$ cat src/rtl/sd_bpdrop_dp_pkg.sv
// Shared types for the frame-aware backpressure drop block.
//   state_e  : control FSM state encoding
//   ctl_t    : frame-marker / error sideband carried with each output word
//   CTL_TERM : sideband of the truncation terminator word (data is all zeros)
package sd_bpdrop_dp_pkg;

    typedef enum logic [1:0] {
        ST_IDLE = 2'b00,
        ST_XFER = 2'b01,
        ST_SINK = 2'b11,
        ST_TERM = 2'b10
    } state_e;

    typedef struct packed {
        logic fr_start;
        logic fr_end;
        logic err;
    } ctl_t;

    localparam ctl_t CTL_TERM = '{fr_start: 1'b0, fr_end: 1'b1, err: 1'b1};

endpackage

$ cat src/rtl/sd_bpdrop_dp_oreg.sv
// Output register stage for sd_bpdrop_dp.
//   clk, reset_n          : clock, async active-low reset
//   load                  : capture ld_data/ld_ctl (only asserted when ld_ok_c)
//   ld_data, ld_ctl       : word and sideband to capture
//   p_drdy                : downstream ready
//   ld_ok_c               : register can accept a word this cycle (combinational)
//   p_srdy, p_data,
//   p_fr_start, p_fr_end,
//   p_err                 : registered downstream word
module sd_bpdrop_dp_oreg
    import sd_bpdrop_dp_pkg::*;
#(
    parameter int unsigned width = 8
) (
    input  logic             clk,
    input  logic             reset_n,
    input  logic             load,
    input  logic [width-1:0] ld_data,
    input  ctl_t             ld_ctl,
    input  logic             p_drdy,
    output logic             ld_ok_c,
    output logic             p_srdy,
    output logic [width-1:0] p_data,
    output logic             p_fr_start,
    output logic             p_fr_end,
    output logic             p_err
);

    // Empty, or the held word leaves this cycle.
    assign ld_ok_c = !p_srdy || p_drdy;

    // Payload holds while p_srdy & !p_drdy; valid drops when drained without a refill.
    always_ff @(posedge clk or negedge reset_n) begin
        if (!reset_n) begin
            p_srdy     <= 1'b0;
            p_data     <= '0;
            p_fr_start <= 1'b0;
            p_fr_end   <= 1'b0;
            p_err      <= 1'b0;
        end else if (load) begin
            p_srdy     <= 1'b1;
            p_data     <= ld_data;
            p_fr_start <= ld_ctl.fr_start;
            p_fr_end   <= ld_ctl.fr_end;
            p_err      <= ld_ctl.err;
        end else if (p_drdy) begin
            p_srdy     <= 1'b0;
        end
    end

endmodule

$ cat src/rtl/sd_bpdrop_dp.sv
// Frame-aware srdy/drdy backpressure drop with registered output.
// Drops a whole frame whose start word is stalled too long, truncates a frame
// stalled too long mid-frame and appends an error terminator word.
//   clk, reset_n             : clock, async active-low reset
//   g_max_count, g_mid_max   : start / mid-frame stall limits (mid 0 = no truncation)
//   c_srdy, c_data,
//   c_fr_start, c_fr_end     : upstream word; nc_drdy is the combinational ready
//   p_srdy, p_data, p_fr_*,
//   p_err, p_drdy            : registered downstream word and its ready
//   stat_drop/trunc/orphan   : saturating event counters
// Build option SD_BPDROP_STATS_EN: implement the stat counters (else tied to 0).
module sd_bpdrop_dp
    import sd_bpdrop_dp_pkg::*;
#(
    parameter int unsigned width   = 8,
    parameter int unsigned cnt_sz  = 3,
    parameter int unsigned stat_sz = 16
) (
    input  logic               clk,
    input  logic               reset_n,
    input  logic [cnt_sz-1:0]  g_max_count,
    input  logic [cnt_sz-1:0]  g_mid_max,
    input  logic               c_srdy,
    input  logic [width-1:0]   c_data,
    input  logic               c_fr_start,
    input  logic               c_fr_end,
    output logic               nc_drdy,
    output logic               p_srdy,
    output logic [width-1:0]   p_data,
    output logic               p_fr_start,
    output logic               p_fr_end,
    output logic               p_err,
    input  logic               p_drdy,
    output logic [stat_sz-1:0] stat_drop,
    output logic [stat_sz-1:0] stat_trunc,
    output logic [stat_sz-1:0] stat_orphan
);

    state_e              state, state_nxt;
    logic [cnt_sz-1:0]   count, count_nxt, count_inc;
    logic                term_pend, term_pend_nxt;
    logic                load, ld_ok;
    logic [width-1:0]    ld_data;
    ctl_t                ld_ctl;
    logic                drop_inc, trunc_inc, orphan_inc;

    // Stall counter saturates rather than wrapping.
    assign count_inc = (count == '1) ? count : count + cnt_sz'(1);

    // Control state register.
    always_ff @(posedge clk or negedge reset_n) begin
        if (!reset_n) begin
            state     <= ST_IDLE;
            count     <= '0;
            term_pend <= 1'b0;
        end else begin
            state     <= state_nxt;
            count     <= count_nxt;
            term_pend <= term_pend_nxt;
        end
    end

    // Next-state, ready and load decode. Thresholds compare against the
    // count accumulated before this cycle.
    always_comb begin
        state_nxt     = state;
        count_nxt     = count;
        term_pend_nxt = term_pend;
        nc_drdy       = 1'b0;
        load          = 1'b0;
        ld_data       = c_data;
        ld_ctl        = '{fr_start: c_fr_start, fr_end: c_fr_end, err: 1'b0};
        drop_inc      = 1'b0;
        trunc_inc     = 1'b0;
        orphan_inc    = 1'b0;
        case (state)
            ST_IDLE: begin
                if (c_srdy) begin
                    if (!c_fr_start) begin
                        nc_drdy    = 1'b1;
                        orphan_inc = 1'b1;
                        count_nxt  = '0;
                    end else if (ld_ok) begin
                        nc_drdy   = 1'b1;
                        load      = 1'b1;
                        count_nxt = '0;
                        if (!c_fr_end) state_nxt = ST_XFER;
                    end else if (count >= g_max_count) begin
                        nc_drdy   = 1'b1;
                        drop_inc  = 1'b1;
                        count_nxt = '0;
                        if (!c_fr_end) state_nxt = ST_SINK;
                    end else begin
                        count_nxt = count_inc;
                    end
                end
            end
            ST_XFER: begin
                if (!c_srdy) begin
                    count_nxt = '0;
                end else if (ld_ok) begin
                    nc_drdy   = 1'b1;
                    load      = 1'b1;
                    count_nxt = '0;
                    if (c_fr_end) state_nxt = ST_IDLE;
                end else if ((g_mid_max != '0) && (count >= g_mid_max)) begin
                    nc_drdy       = 1'b1;
                    term_pend_nxt = 1'b1;
                    trunc_inc     = 1'b1;
                    count_nxt     = '0;
                    state_nxt     = c_fr_end ? ST_TERM : ST_SINK;
                end else begin
                    count_nxt = count_inc;
                end
            end
            ST_SINK: begin
                nc_drdy   = 1'b1;
                count_nxt = '0;
                if (c_srdy && c_fr_end) state_nxt = term_pend ? ST_TERM : ST_IDLE;
            end
            ST_TERM: begin
                if (ld_ok) begin
                    load          = 1'b1;
                    ld_data       = '0;
                    ld_ctl        = CTL_TERM;
                    term_pend_nxt = 1'b0;
                    state_nxt     = ST_IDLE;
                end
            end
            default: state_nxt = ST_IDLE;
        endcase
    end

    sd_bpdrop_dp_oreg #(.width(width)) u_oreg (
        .clk        (clk),
        .reset_n    (reset_n),
        .load       (load),
        .ld_data    (ld_data),
        .ld_ctl     (ld_ctl),
        .p_drdy     (p_drdy),
        .ld_ok_c    (ld_ok),
        .p_srdy     (p_srdy),
        .p_data     (p_data),
        .p_fr_start (p_fr_start),
        .p_fr_end   (p_fr_end),
        .p_err      (p_err)
    );

`ifdef SD_BPDROP_STATS_EN
    // Saturating event counters.
    always_ff @(posedge clk or negedge reset_n) begin
        if (!reset_n) begin
            stat_drop   <= '0;
            stat_trunc  <= '0;
            stat_orphan <= '0;
        end else begin
            if (drop_inc && (stat_drop != '1))     stat_drop   <= stat_drop + stat_sz'(1);
            if (trunc_inc && (stat_trunc != '1))   stat_trunc  <= stat_trunc + stat_sz'(1);
            if (orphan_inc && (stat_orphan != '1)) stat_orphan <= stat_orphan + stat_sz'(1);
        end
    end
`else
    assign stat_drop   = '0;
    assign stat_trunc  = '0;
    assign stat_orphan = '0;

    logic unused_stat;
    assign unused_stat = ^{drop_inc, trunc_inc, orphan_inc};
`endif

endmodule

$ cat config.mk
export PLATFORM = asap7
export DESIGN_NAME = sd_bpdrop_dp
export DESIGN_NICKNAME = d
export VERILOG_FILES = /design/src/rtl/sd_bpdrop_dp_pkg.sv /design/src/rtl/sd_bpdrop_dp_oreg.sv /design/src/rtl/sd_bpdrop_dp.sv
export SDC_FILE = /design/constraint.sdc
export NUM_CORES = 1
export LEC_CHECK = 0
export ABC_AREA = 1
export BUFFER_PORTS_ARGS = -buffer_cell BUFx4_ASAP7_75t_R
export CORE_MARGIN = 1
export CORE_UTILIZATION = 52
export CORNER = WC
export DETAILED_ROUTE_END_ITERATION = 8
export HOLD_SLACK_MARGIN = 12.0
export PLACE_DENSITY = 0.89
export SLEW_MARGIN = 20
export SYNTH_ARGS = -nofsm -noshare
export SYNTH_HDL_FRONTEND = slang
export SYNTH_SLANG_ARGS = --single-unit
$ cat constraint.sdc
# times in ps, capacitances in fF
create_clock -name clk -period 745 [get_ports clk]
set_clock_uncertainty 5 [all_clocks]
set_input_delay 0 -clock clk [delete_from_list [all_inputs] [get_ports clk]]
set_output_delay 0 -clock clk [all_outputs]
set_load 5 [all_outputs]
# Word-level counts from Yosys, hierarchy flattened
# Index checks and enable logic that the tools add are counted.
[totals]
reg_bits = 18
in_bits = 20
out_inout_bits = 61
[classes]
muxes = 48
n_reduce_logical = 12
n_addsub = 1
n_lt_le_gt_ge = 2
eq_ne = 16
[ops]
columns = ["cell", "count"]
rows = [
  ["$mux 3", 10],
  ["$mux 2", 13],
  ["$mux 1", 18],
  ["$mux 8", 2],
  ["$ne 3x3->1 const B", 5],
  ["$ne 2x2->1 const B", 7],
  ["$reduce_and 10->1", 1],
  ["$pmux 3 s3", 1],
  ["$pmux 2 s4", 1],
  ["$ge 3x3->1", 2],
  ["$pmux 1 s3", 2],
  ["$reduce_bool 3->1", 2],
  ["$reduce_and 5->1", 1],
  ["$eq 2x2->1 const B", 2],
  ["$reduce_bool 2->1", 2],
  ["$add 3x1->3 const B", 1],
  ["$eq 3x3->1 const B", 1],
  ["$eq 2x1->1 const B", 1],
  ["$logic_and 1x1->1", 2],
  ["$logic_not 2->1", 1],
  ["$pmux 1 s2", 1],
  ["$reduce_and 2->1", 1],
  ["$logic_not 1->1", 1],
  ["$logic_or 1x1->1", 1],
]

# Longest topological paths before layout
# Gate-level depths: netlist of the first run.
[logic_depth]
ltp_word = 7
mapped_depth = 9
mapped_depth_nobuf = 8

# Cells and area by module
# A second synthesis of the first run with hierarchy kept.
[hier_totals]
cells_unflattened = 203
area_unflattened_um2 = 23.751
[by_module_without_submodules]
columns = ["module", "area_each_um2", "seq_area_each_um2", "instances", "cells_each"]
rows = [
  ["sd_bpdrop_dp", 15.119, 2.274, 1, 150],
  ["sd_bpdrop_dp_oreg", 8.631, 4.549, 1, 53],
]

# Worst setup path after synthesis of the first run
# Ideal clock, no wire load.
[synth_timing]
kind = "reg-to-reg"
start = "reg u_oreg.p_srdy"
end = "reg u_oreg.p_srdy"
t_required_ps = 706.2
path_stages_with_launch = 8
path_buffers = 0
t_arrival_ps = 333.0
path_slack_ps = 373.3
cell_sequence = "DFFASRHQNx1 NOR2x2 INVx3 AND3x1 OAI21x1 NAND2x2 NOR2x2 INVx3"
[synth_via]
elab_chain_cells = 7
[synth_lines]
columns = ["element", "line", "text"]
rows = [
  ["from (decl)", "sd_bpdrop_dp_oreg.sv:22", "output logic p_srdy,"],
  ["from (signal assigned)", "sd_bpdrop_dp_oreg.sv:35", "p_srdy <= 1'b0;"],
  ["from (signal assigned)", "sd_bpdrop_dp_oreg.sv:41", "p_srdy <= 1'b1;"],
  ["from (signal assigned)", "sd_bpdrop_dp_oreg.sv:47", "p_srdy <= 1'b0;"],
  ["$logic_not 1->1 *", "sd_bpdrop_dp_oreg.sv:30", "assign ld_ok_c = !p_srdy || p_drdy;"],
  ["$logic_or 1x1->1 *", "sd_bpdrop_dp_oreg.sv:30", ""],
  ["$mux 1 *", "sd_bpdrop_dp.sv:83, sd_bpdrop_dp.sv:101, sd_bpdrop_dp.sv:122", ""],
  ["$mux 1", "sd_bpdrop_dp.sv:79", "if (!c_fr_start) begin"],
  ["$mux 1", "sd_bpdrop_dp.sv:78", "if (c_srdy) begin"],
  ["$pmux 1 s3 *", "sd_bpdrop_dp.sv:76", "case (state)"],
  ["$mux 1 or $reduce_bool 2->1 (tied branches)", "n/a", ""],
]
# Mark *: on every way between the ends. The rest lies on a longest branch, timed or not.
# A chain may end at the register's enable or synchronous reset.

# Final worst setup path of the first run
# Same ends and word-level chain as after synthesis.

==> impl_results.md, run 1 <==
* Gr ovfl total at 0
* H-tree depth at 1
* First-pass GRT wire length at 703 µm
* Clock slew at reported path FFs at 44 ps
* Lkg Pwr at 256 nW
* Reg2reg setup slack at 267 ps
* Clock sink total at 18
* Initial Util at 53.5%
* Crit path kind: reg -> reg
* Final worst slack at 267 ps
* Core Util, Final at 66.2%
* RSZ-0062 raised after global routing: false
* Die Wd at 8.60 µm
* Flop pwr share at 30.0%
* Simple-gate share of the synthesized area at 19.9%
* Clock latency on the worst-skew pair at 64 ps
* Yosys top cell by area: DFFASRHQNx1
* Synth area leaders: DFFASRHQNx1, BUFx2, NAND2x1
* Starting DRC count in detailed routing at 6
* WL/cell at 1.35 µm
* Hold Crit Class: in -> async
* Peak supply drop at 1130 µV
* Register bit total from synthesis at 18
* Post-Route WL at 434 µm
* Post-Syn Area at 22.6 µm²
* Critical Path Start: u_oreg.p_srdy
* Port bufs at 32
* Slew HR at 26.7%
* Core ar. at 42.3 µm²
* Final Cell Area at 28.0 µm²
* Status: completed
* Fin crit period at 478 ps
* Switching Share at 50.6%
* Cell-internal power at 72.2 µW
* DP Area at 25.8 µm²
* Final ANT Viol Nets at 0
* Detailed-route via count at 1,676
* Post-CTS Repair Setup Buffers at 0
* Synth top cells by count: BUFx2, INVx1, NAND2x1, DFFASRHQNx1, NOR2x1
* Nature of the critical path startpoint: flop
* Worst-Margin Slew at 235 ps
* Largest net degree at the start of global routing at 19
* Worst Path Max Fanout at 13
* Final TNS setup at 0 ps
* Fmax at 2.09 GHz
* Period utilisation layout at 64.1%
* CP Data Required Time at 783 ps
* Clock Path Buffers at 2
* Total power at 147 µW
* Dpl ws at 273 ps
* Number of global-route vias before repair at 1,697
* Dpl cells at 291
* Share of layout cells above drive strength 1 at 28.1%
* CTS Root Buffer Type: BUFx2
* Area delta synth->final at 23.8%
* Synth cell types at 24
* DP Wirelength at 347 µm
* Max cap viols at 0
* GRT Total Usage at 7.38%
* Syn Area/Cell at 0.112 µm²
* Worst reg2reg path endpoint: u_oreg.p_srdy
* N_diodes at 0
* CTS Buf Count at 3
* Fraction of the yosys area taken by sequential cells at 30.1%
* Clock share of power at 6.5%
* Post-Syn Instances at 203
* Drt first pass iters at 3
* Switching power at 74.1 µW
* Critical path capture point: u_oreg.p_srdy
* GP Congestion at 0.487
* Combinational family with the most area after synthesis: buffers and inverters
* Reg-to-Reg Start: u_oreg.p_srdy
* Comb pwr share at 63.5%
* Syn. warnings at 1
* Top cell type's share of synthesized area at 30.1%
* Ys flop type: DFFASRHQNx1
* Post-synthesis compound-gate area fraction at 22.1%
* Count leader, synth: BUFx2
* I/O pin total at 81
* CTS tree: done
* Pwr dens at 5230 nW/µm²
* Reg2Reg Depth at 7
* Async SR Flop Fraction at 100%
* Site row count at 24
* Post-synthesis adder-cell area fraction at 0%
* DR DRC count at 0
* Die area at 73.9 µm²
* Final Hold Viols at 0
* Final setup fails at 0
* Nets at 296
* Fin Hold WS at 14.3 ps
* XOR/XNOR share of the synthesized area at 0%
* Die Height at 8.60 µm
* CP endpoint kind: flop
* Final Max Slew Viols at 0
* Finished Layout Cells at 322
* Via density per instance at 5.20
* Worst Path Arrival at 516 ps
layout make-up:
class | instances | area [µm²]
Tie cell | 66 | 2.89
Tap cell | 48 | 1.40
Sequential cell | 18 | 6.82
Clock buffer | 3 | 0.219
Fill cell | 247 | 14.3
Timing Repair Buffer | 60 | 5.31
Inverter | 40 | 1.90
Multi-Input combinational cell | 87 | 9.51
flip-flops by register name, summed over array words and instances, names as in the netlist:
| name | flops |
|---|---|
| term_pend | 1 |
| u_oreg.p_srdy | 1 |
| u_oreg.p_data | 8 |
| u_oreg.p_fr_start | 1 |
| state | 2 |
| count | 3 |
| u_oreg.p_err | 1 |
| u_oreg.p_fr_end | 1 |
worst max-delay path: stages (launching register included):
cell and delay, ps:
DFFASRHQNx1 107, NOR2x2 48, INVx3 24, AND3x1 43
OAI21x1 82, NAND2x2 94, NOR2x2 35, INVx3 13
worst min-delay path by stage:
| stage | end | slack (ps) | cells after the start |
|---|---|---|---|
| 2_1_floorplan | count[0] | -33 | 0 |
| 3_3_place_gp | u_oreg.p_data[7] | 10 | 1 |
| 3_5_place_dp | u_oreg.p_data[7] | 11 | 1 |
| 4_1_cts | u_oreg.p_fr_end | 12 | 4 |
| 5_1_grt | u_oreg.p_data[1] | 12 | 5 |
| 6_report | u_oreg.p_fr_end | 14 | 4 |
repair_timing:
action | 4_1_cts | 5_1_grt
hold buffers | 26 | 2
setup endpoints to repair | 0 | 0
gates resized for setup | 0 | 0
endpoints found under the hold margin | 34 | 2
metal layers:
layer | global-route usage, % | share of wire (%) | wire, µm
M4 | 2.74 | 8.5 | 37
M7 | 0 | 0 | 0
M5 | 4.66 | 9.2 | 40
M3 | 15.9 | 52 | 226
M2 | 12.6 | 30 | 130
M6 | 0 | 0 | 0
power groups by stage:
| stage | logic (mW) | registers, mW | clock network [mW] |
|---|---|---|---|
| floorplan | 0.0798 | 0.0403 | 0 |
| global placement | 0.0902 | 0.0442 | 0 |
| detailed placement | 0.0913 | 0.0445 | 0 |
| CTS | 0.0932 | 0.0438 | 0.00966 |
| global route | 0.0975 | 0.0445 | 0.0104 |
| finish | 0.0932 | 0.0440 | 0.00949 |
cells by family after synthesis:
logic type | after synthesis
buffers and inverters | 96
AND/OR/NAND/NOR | 46
AO/OA/AOI/OAI | 41
flip-flops | 18
other | 2
placed cells by master, fill, tap and decap left out:
| cell type | instances |
|---|---|
| TIELOx1 | 48 |
| INVx1 | 34 |
| NAND2x2 | 1 |
| AND2x2 | 2 |
| NOR2x2 | 2 |
| DFFASRHQNx1 | 18 |
| OA21x2 | 3 |
| INVx3 | 4 |
| BUFx2 | 31 |
| INVx2 | 2 |
| AND3x1 | 1 |
| AOI21x1 | 7 |
| NAND2x1 | 19 |
| NOR2x1 | 16 |
| OAI21x1 | 14 |
| AND4x1 | 1 |
| AO21x1 | 4 |
| TIEHIx1 | 18 |
| AOI22x1 | 3 |
| BUFx4 | 32 |
| NAND3x1 | 2 |
| NOR3x1 | 2 |
| OAI22x1 | 10 |
No activity file was read; power rests on OpenSTA's default activity.
==> inputs of run 2 (changes only) <==
--- a/config.mk
+++ b/config.mk
@@ -8,11 +8,11 @@
 export ABC_AREA = 1
 export BUFFER_PORTS_ARGS = -buffer_cell BUFx4_ASAP7_75t_R
 export CORE_MARGIN = 1
-export CORE_UTILIZATION = 52
+export CORE_UTILIZATION = 44
 export CORNER = WC
 export DETAILED_ROUTE_END_ITERATION = 8
 export HOLD_SLACK_MARGIN = 12.0
-export PLACE_DENSITY = 0.89
+export PLACE_DENSITY = 0.8
 export SLEW_MARGIN = 20
 export SYNTH_ARGS = -nofsm -noshare
 export SYNTH_HDL_FRONTEND = slang
==> constraint.sdc (replaced) <==
# times in ps, capacitances in fF
create_clock -name clk -period 420 [get_ports clk]
set_clock_uncertainty 5 [all_clocks]
set_input_delay 0 -clock clk [delete_from_list [all_inputs] [get_ports clk]]
set_output_delay 0 -clock clk [all_outputs]
set_load 5 [all_outputs]
==> run 2 against run 1 <==
Against the previous run: setup slack got worse by 260 ps; sequential share of layout area is 1.6 points lower; register-to-register slack got worse by 250 ps; cell count grew 8.1%; first-iteration DRC count grew to 6.5 times the previous value; routed wire length grew 9.2%; die area up 14%; critical path depth did not move; critical path type is now reg -> out; critical endpoint is now nc_drdy.
==> impl_results.md, run 2 (synthesis results as in run 1) <==
* Status: completed
* Final ANT Viol Nets at 0 (unchanged)
* Die Wd at 9.17 µm (+6.7%)
* Die area at 84.1 µm² (+14%)
* Dpl ws at 37.6 ps (-235 ps)
* WL/cell at 1.36 µm (+1.1%)
* H-tree depth at 1 (unchanged)
* DR DRC count at 0 (unchanged)
* Area delta synth->final at 32.5%
* Cell-internal power at 141 µW (+95%)
* Fmax at 2.43 GHz
* Port bufs at 32 (unchanged)
* GP Congestion at 0.499 (+2.5%)
* Worst Path Arrival at 406 ps (-110 ps)
* Finished Layout Cells at 348 (+8.1%)
* Core ar. at 50.0 µm² (+18%)
* Via density per instance at 5.14 (-1.3%)
* Clock share of power at 8.9% (+2.4 points)
* Largest register FFs at 8 (unchanged)
* Gr ovfl total at 0 (unchanged)
* GRT Total Usage at 7.02% (-0.36 points)
* Critical path capture point: nc_drdy
* Clock latency on the worst-skew pair at 68 ps (+4 ps)
* Post-Route WL at 474 µm (+9.2%)
* Comb pwr share at 64.8% (+1.3 points)
* Largest net degree at the start of global routing at 19 (unchanged)
* Worst Path Max Fanout at 5 (-8)
* CTS Root Buffer Type: BUFx2
* Flop pwr share at 26.3% (-3.7 points)
* CP endpoint kind: primary output
* Total power at 278 µW (+89%)
* Die Height at 9.17 µm (+6.7%)
* First-pass GRT wire length at 775 µm (+10%)
* Nature of the critical path startpoint: flop
* Detailed-route via count at 1,787 (+6.6%)
* Clock Path Buffers at 2 (unchanged)
* Final TNS setup at 0 ps (unchanged)
* Drt first pass iters at 2 (-1)
* Final Hold Viols at 0 (unchanged)
* Reg-to-Reg Start: count[1]
* Switching power at 136 µW (+84%)
* Nets at 317 (+7.1%)
* Most common cell after layout, fill and taps aside: BUFx2
* N_diodes at 0 (unchanged)
* Dpl cells at 300 (+3.1%)
* Worst reg2reg path endpoint: count[0]
* CP Data Required Time at 415 ps (-368 ps)
* CTS tree: done
* Worst-Margin Slew at 122 ps (-112 ps)
* Clock sink total at 18 (unchanged)
* RSZ-0062 raised after global routing: true
* Number of global-route vias before repair at 1,823 (+7.4%)
* Lkg Pwr at 292 nW (+14%)
* Share of layout cells above drive strength 1 at 33.4% (+5.3 points)
* DP Wirelength at 352 µm (+1.4%)
* Reg2Reg Depth at 8 (+1)
* Reg2reg setup slack at 22 ps (-245 ps)
* Final Max Slew Viols at 0 (unchanged)
* Switching Share at 49.2% (-1.4 points)
* Slew HR at 61.8% (+35 points)
* Max cap viols at 0 (unchanged)
* CTS Buf Count at 3 (unchanged)
* Most frequent cells in the layout: BUFx2, TIELOx1, INVx1
* Top reg by flops: u_oreg.p_data
* Starting DRC count in detailed routing at 39 (+33)
* Largest regs: u_oreg.p_data: 8 flops, count: 3 flops, state: 2 flops
* Period utilisation layout at 97.9%
* Initial Util at 45.3% (-8.2 points)
* Final worst slack at 8.69 ps (-258 ps)
* Site row count at 26 (+8.3%)
* Fin crit period at 411 ps
* Critical Path Start: count[2]
* Peak supply drop at 2170 µV (+92%)
* Hold Crit Class: in -> reg
* Core Util, Final at 60.0% (-6.3 points)
* Crit path kind: reg -> out
* I/O pin total at 81 (unchanged)
* Pwr dens at 9250 nW/µm² (+77%)
* Clock slew at reported path FFs at 52 ps (+8 ps)
* Final setup fails at 0 (unchanged)
==> run 2: worst min path at each step <==
stage	start	endpoint	slack, ps	depth (start not counted)
after floorplan	reset_n	count[0]	-33	0
after global placement	reset_n	u_oreg.p_data[4]	12	1
after detailed placement	reset_n	u_oreg.p_data[4]	11	1
after CTS	c_data[2]	u_oreg.p_data[2]	12	5
after global routing	c_data[3]	u_oreg.p_data[3]	15	5
final	g_max_count[1]	state[1]	15	6
==> run 2: cell type report <==
type	instances	area, µm²
Inverter	40	1.90
Timing Repair Buffer	81	6.98
Tap cell	52	1.52
Tie cell	66	2.89
Clock buffer	4	0.394
Fill cell	271	20.0
Sequential cell	18	6.82
Multi-Input combinational cell	87	9.51
==> run 2: power by group through the flow <==
| stage | clock [mW] | combinational, mW | sequential [mW] |
|---|---|---|---|
| floorplan | 0 | 0.141 | 0.0714 |
| global placement | 0 | 0.169 | 0.0744 |
| detailed placement | 0 | 0.170 | 0.0746 |
| CTS | 0.0253 | 0.178 | 0.0728 |
| global route | 0.0260 | 0.187 | 0.0740 |
| finish | 0.0246 | 0.180 | 0.0731 |
==> run 2: per-layer routing <==
metal | routed length (µm) | vias up | global-route usage, % | part of all wire (%)
M1 | - | 691 | - | -
M2 | 148 | 895 | 13.4 | 31
M3 | 236 | 149 | 14.4 | 50
M4 | 54 | 52 | 2.68 | 11
M5 | 35 | 0 | 3.65 | 7.4
M6 | 0 | 0 | 0 | 0
M7 | 0 | - | 0 | 0
==> run 2: worst max-delay path, cell delays in order (launching register included) <==
cell and delay [ps]:
DFFASRHQNx1 133, BUFx3 47, OAI21x1 26, INVx1 22, OAI21x1 19, NOR2x1 29, AOI21x1 27, BUFx6f 33
==> run 2: timing repair <==
| item | in CTS | in global routing |
|---|---|---|
| hold endpoints to repair | 35 | 0 |
| pin swaps | 2 | 2 |
| hold buffers | 35 | 0 |
| setup endpoints to repair | 1 | 1 |
| resized for setup | 4 | 0 |
| setup buffers | 6 | 3 |
==> run 2: through the flow <==
step / cell area, µm² / hold WS [ps]
floorplan: 25.4 / -33.2
global placement: 26.3 / 11.6
detailed placement: 26.3 / 11.3
CTS: 29.8 / 12.2
global route: 30.0 / 15.3
finish: 30.0 / 14.9
==> inputs of run 3 (changes only) <==
--- a/config.mk
+++ b/config.mk
@@ -8,12 +8,14 @@
 export ABC_AREA = 1
 export BUFFER_PORTS_ARGS = -buffer_cell BUFx4_ASAP7_75t_R
 export CORE_MARGIN = 1
-export CORE_UTILIZATION = 44
+export CORE_UTILIZATION = 45
 export CORNER = WC
 export DETAILED_ROUTE_END_ITERATION = 8
 export HOLD_SLACK_MARGIN = 12.0
-export PLACE_DENSITY = 0.8
+export PLACE_DENSITY = 0.81
 export SLEW_MARGIN = 20
 export SYNTH_ARGS = -nofsm -noshare
 export SYNTH_HDL_FRONTEND = slang
+export SYNTH_HIERARCHICAL = 1
+export SYNTH_MINIMUM_KEEP_SIZE = 0
 export SYNTH_SLANG_ARGS = --single-unit
==> run 3 against run 2 <==
Against the previous run: critical path type unchanged; clock power shrank 28%; sequential power grew 1%; setup slack gained 4.8 ps; sequential cell count did not move; combinational power grew 7%; power grew 2.2%; fmax increased by 1.2%; synthesized area rose by 4.9%; non-clock buffer count is 18 lower; die area up 2.0%.
==> impl_results.md, run 3 <==
* Register bit total from synthesis at 18 (unchanged)
* Share of layout cells above drive strength 1 at 36.9% (+3.5 points)
* CP max-delay cell: DFFASRHQNx1
* Synth area leaders: DFFASRHQNx1, BUFx2, OAI21x1
* Final Max Slew Viols at 0 (unchanged)
* Detailed-route via count at 1,658 (-7.2%)
* Number of global-route vias before repair at 1,664 (-8.7%)
* CP endpoint kind: primary output
* Async SR Flop Fraction at 100% (unchanged)
* DP Area at 27.4 µm² (+4.0%)
* Reg-to-Reg Start: state[1]
* Clock slew at reported path FFs at 47 ps (-4 ps)
* Post-Route WL at 416 µm (-12%)
* Drt first pass iters at 2 (unchanged)
* Post-synthesis compound-gate area fraction at 19.5% (-2.6 points)
* Initial Util at 46.8% (+1.5 points)
* Simple-gate share of the synthesized area at 27.4% (+7.5 points)
* Most frequent cells in the layout: TIELOx1, BUFx4, BUFx2
* Worst Path Arrival at 402 ps (-5 ps)
* XOR/XNOR share of the synthesized area at 0% (unchanged)
* Final Cell Area at 29.6 µm² (-1.3%)
* Status: completed
* Largest net degree at the start of global routing at 19 (unchanged)
* Period utilisation layout at 96.8% (-1.1 points)
* Finished Layout Cells at 331 (-4.9%)
* CTS Buf Count at 3 (unchanged)
* Synth cell types at 24 (unchanged)
* M4 wire len at 46 µm (-15%)
* Dpl cells at 302 (+0.67%)
* DP Wirelength at 347 µm (-1.3%)
* I/O pin total at 81 (unchanged)
* Critical path's largest stage delay at 102 ps (-31 ps)
* Crit path kind: reg -> out
* Nature of the critical path startpoint: flop
* Site row count at 26 (unchanged)
* Count leader, synth: BUFx2
* CTS Root Buffer Type: BUFx2
* Slew HR at 59.9% (-1.9 points)
* Lkg Pwr at 291 nW (-0.38%)
* DR DRC count at 0 (unchanged)
* Top reg by flops: u_oreg/p_data
* WL/cell at 1.26 µm (-7.7%)
* Via density per instance at 5.01 (-2.5%)
* Ys flop type: DFFASRHQNx1
* Largest regs: u_oreg/p_data: 8 flops, count: 3 flops, state: 2 flops
* Clock sink total at 18 (unchanged)
* Critical Path Start: u_oreg/p_srdy
* Pwr dens at 9580 nW/µm² (+3.6%)
* Core Util, Final at 58.3% (-1.7 points)
* Clock Path Buffers at 2 (unchanged)
* Peak supply drop at 2970 µV (+37%)
* M3 routed WL at 191 µm (-19%)
* Worst-Margin Slew at 128 ps (+6.11 ps)
* Post-synthesis adder-cell area fraction at 0% (unchanged)
* Fmax at 2.46 GHz (+1.2%)
* Die Height at 9.26 µm (+0.99%)
* Area delta synth->final at 24.7%
* Yosys top cell by area: DFFASRHQNx1
* Post-Syn Area at 23.8 µm² (+4.9%)
* Crit-path cells: OR2x2 > INVx3 > OA21x2 > OAI21x1 > NOR2x1 > AOI21x1 > BUFx4
* Largest register FFs at 8 (unchanged)
* Starting DRC count in detailed routing at 21 (-46%)
* Final Hold Viols at 0 (unchanged)
* Clock latency on the worst-skew pair at 66 ps (-2 ps)
* GP Congestion at 0.487 (-2.4%)
* Core ar. at 50.8 µm² (+1.5%)
* Final TNS setup at 0 ps (unchanged)
* CTS tree: done
* Final ANT Viol Nets at 0 (unchanged)
* Combinational family with the most area after synthesis: simple AND/OR/NAND/NOR gates
* Die area at 85.8 µm² (+2.0%)
* Syn. warnings at 33 (+32)
* WL M2 at 151 µm (+2.0%)
* Post-Syn Instances at 203 (unchanged)
* N_diodes at 0 (unchanged)
* Fillers at 303 (+12%)
* CP Data Required Time at 415 ps (about the same)
* Top cell type's share of synthesized area at 28.7% (-1.4 points)
* Final setup fails at 0 (unchanged)
* Worst Path Max Fanout at 5 (unchanged)
* Die Wd at 9.26 µm (+0.99%)
* Gr ovfl total at 0 (unchanged)
* Nets at 301 (-5.0%)
* Fin crit period at 407 ps (-4.78 ps)
* Hold Crit Class: in -> async
* Fraction of the yosys area taken by sequential cells at 28.7% (-1.4 points)
* Synth top cells by count: BUFx2, OAI21x1, INVx1, NAND2x1, DFFASRHQNx1
* Port bufs at 32 (unchanged)
* First-pass GRT wire length at 706 µm (-8.9%)
* GRT Total Usage at 6.19% (-0.83 points)
* Most common cell after layout, fill and taps aside: TIELOx1
* Syn Area/Cell at 0.117 µm² (+4.9%)
* Max cap viols at 0 (unchanged)
* H-tree depth at 1 (unchanged)
* RSZ-0062 raised after global routing: false
[run 3: stage by stage]
| step | total power, mW | setup WS (ps) | hold slack, ps |
|---|---|---|---|
| after floorplan | 0.237 | 17.1 | -33.2 |
| after global placement | 0.262 | 26.6 | 11.9 |
| after detailed placement | 0.264 | 20.4 | 12.1 |
| after CTS | 0.285 | 7.43 | 13.3 |
| after global routing | 0.296 | 0.0915 | 12.2 |
| final | 0.284 | 13.5 | 13.1 |
[run 3: power breakdown]
| group | switching (mW) | total, mW | internal, mW |
|---|---|---|---|
| Combinational | 0.118 | 0.192 | 0.0741 |
| Sequential | 0.0137 | 0.0741 | 0.0603 |
| Clock | 0.0118 | 0.0176 | 0.00579 |
[run 3: final timing paths]
| path | to | slack (ps) | cells past startpoint |
|---|---|---|---|
| worst max register to register | u_oreg/p_data[3] | 29 | 7 |
| worst min register to register | u_oreg/p_data[7] | 75 | 1 |
| worst min-delay path | u_oreg/p_data[5] | 13 | 4 |
| min in group clk | u_oreg/p_data[1] | 14 | 5 |
| max in group asynchronous | count[0] | 357 | 4 |
| worst max-delay path | nc_drdy | 13 | 7 |
[run 3: final cells by class]
cell class / instances / area (µm²) / area share [%]
Tap cell: 52 / 1.52 / 5.12
Multi-Input combinational cell: 103 / 11.1 / 37.6
Clock buffer: 3 / 0.219 / 0.739
Inverter: 26 / 1.34 / 4.53
Sequential cell: 18 / 6.82 / 23.0
Tie cell: 66 / 2.89 / 9.75
Timing Repair Buffer: 63 / 5.69 / 19.2
[run 3: what timing repair did]
| item | 4_1_cts | 5_1_grt |
|---|---|---|
| gates resized for setup | 0 | 2 |
| setup buffers | 4 | 0 |
| setup endpoints to repair | 1 | 2 |
| pin swaps | 1 | 0 |
| cloned | 0 | 0 |
| endpoints found under the hold margin | 34 | 1 |
| hold buffers | 21 | 1 |
[run 3: kinds of logic after synthesis]
family,count (synthesis)
AO/OA/AOI/OAI,41
flip-flops,18
other,3
buffers and inverters,79
AND/OR/NAND/NOR,62
[run 3: layer usage]
layer	up-vias	global-route usage, %	part of all wire [%]
M7	-	0	0
M6	0	0	0
M5	0	2.37	6.3
M4	46	3.21	11
M3	118	11.9	46
M2	837	12.9	36
M1	657	-	-
[run 3: critical path, delay by kind of cell, from the launching register on]
family | cells | cell delay (ps)
and+or+nand+nor | 2 | 84
DFF | 1 | 102
AOI/OAI and AO/OA | 3 | 74
buffers and inverters | 2 | 75
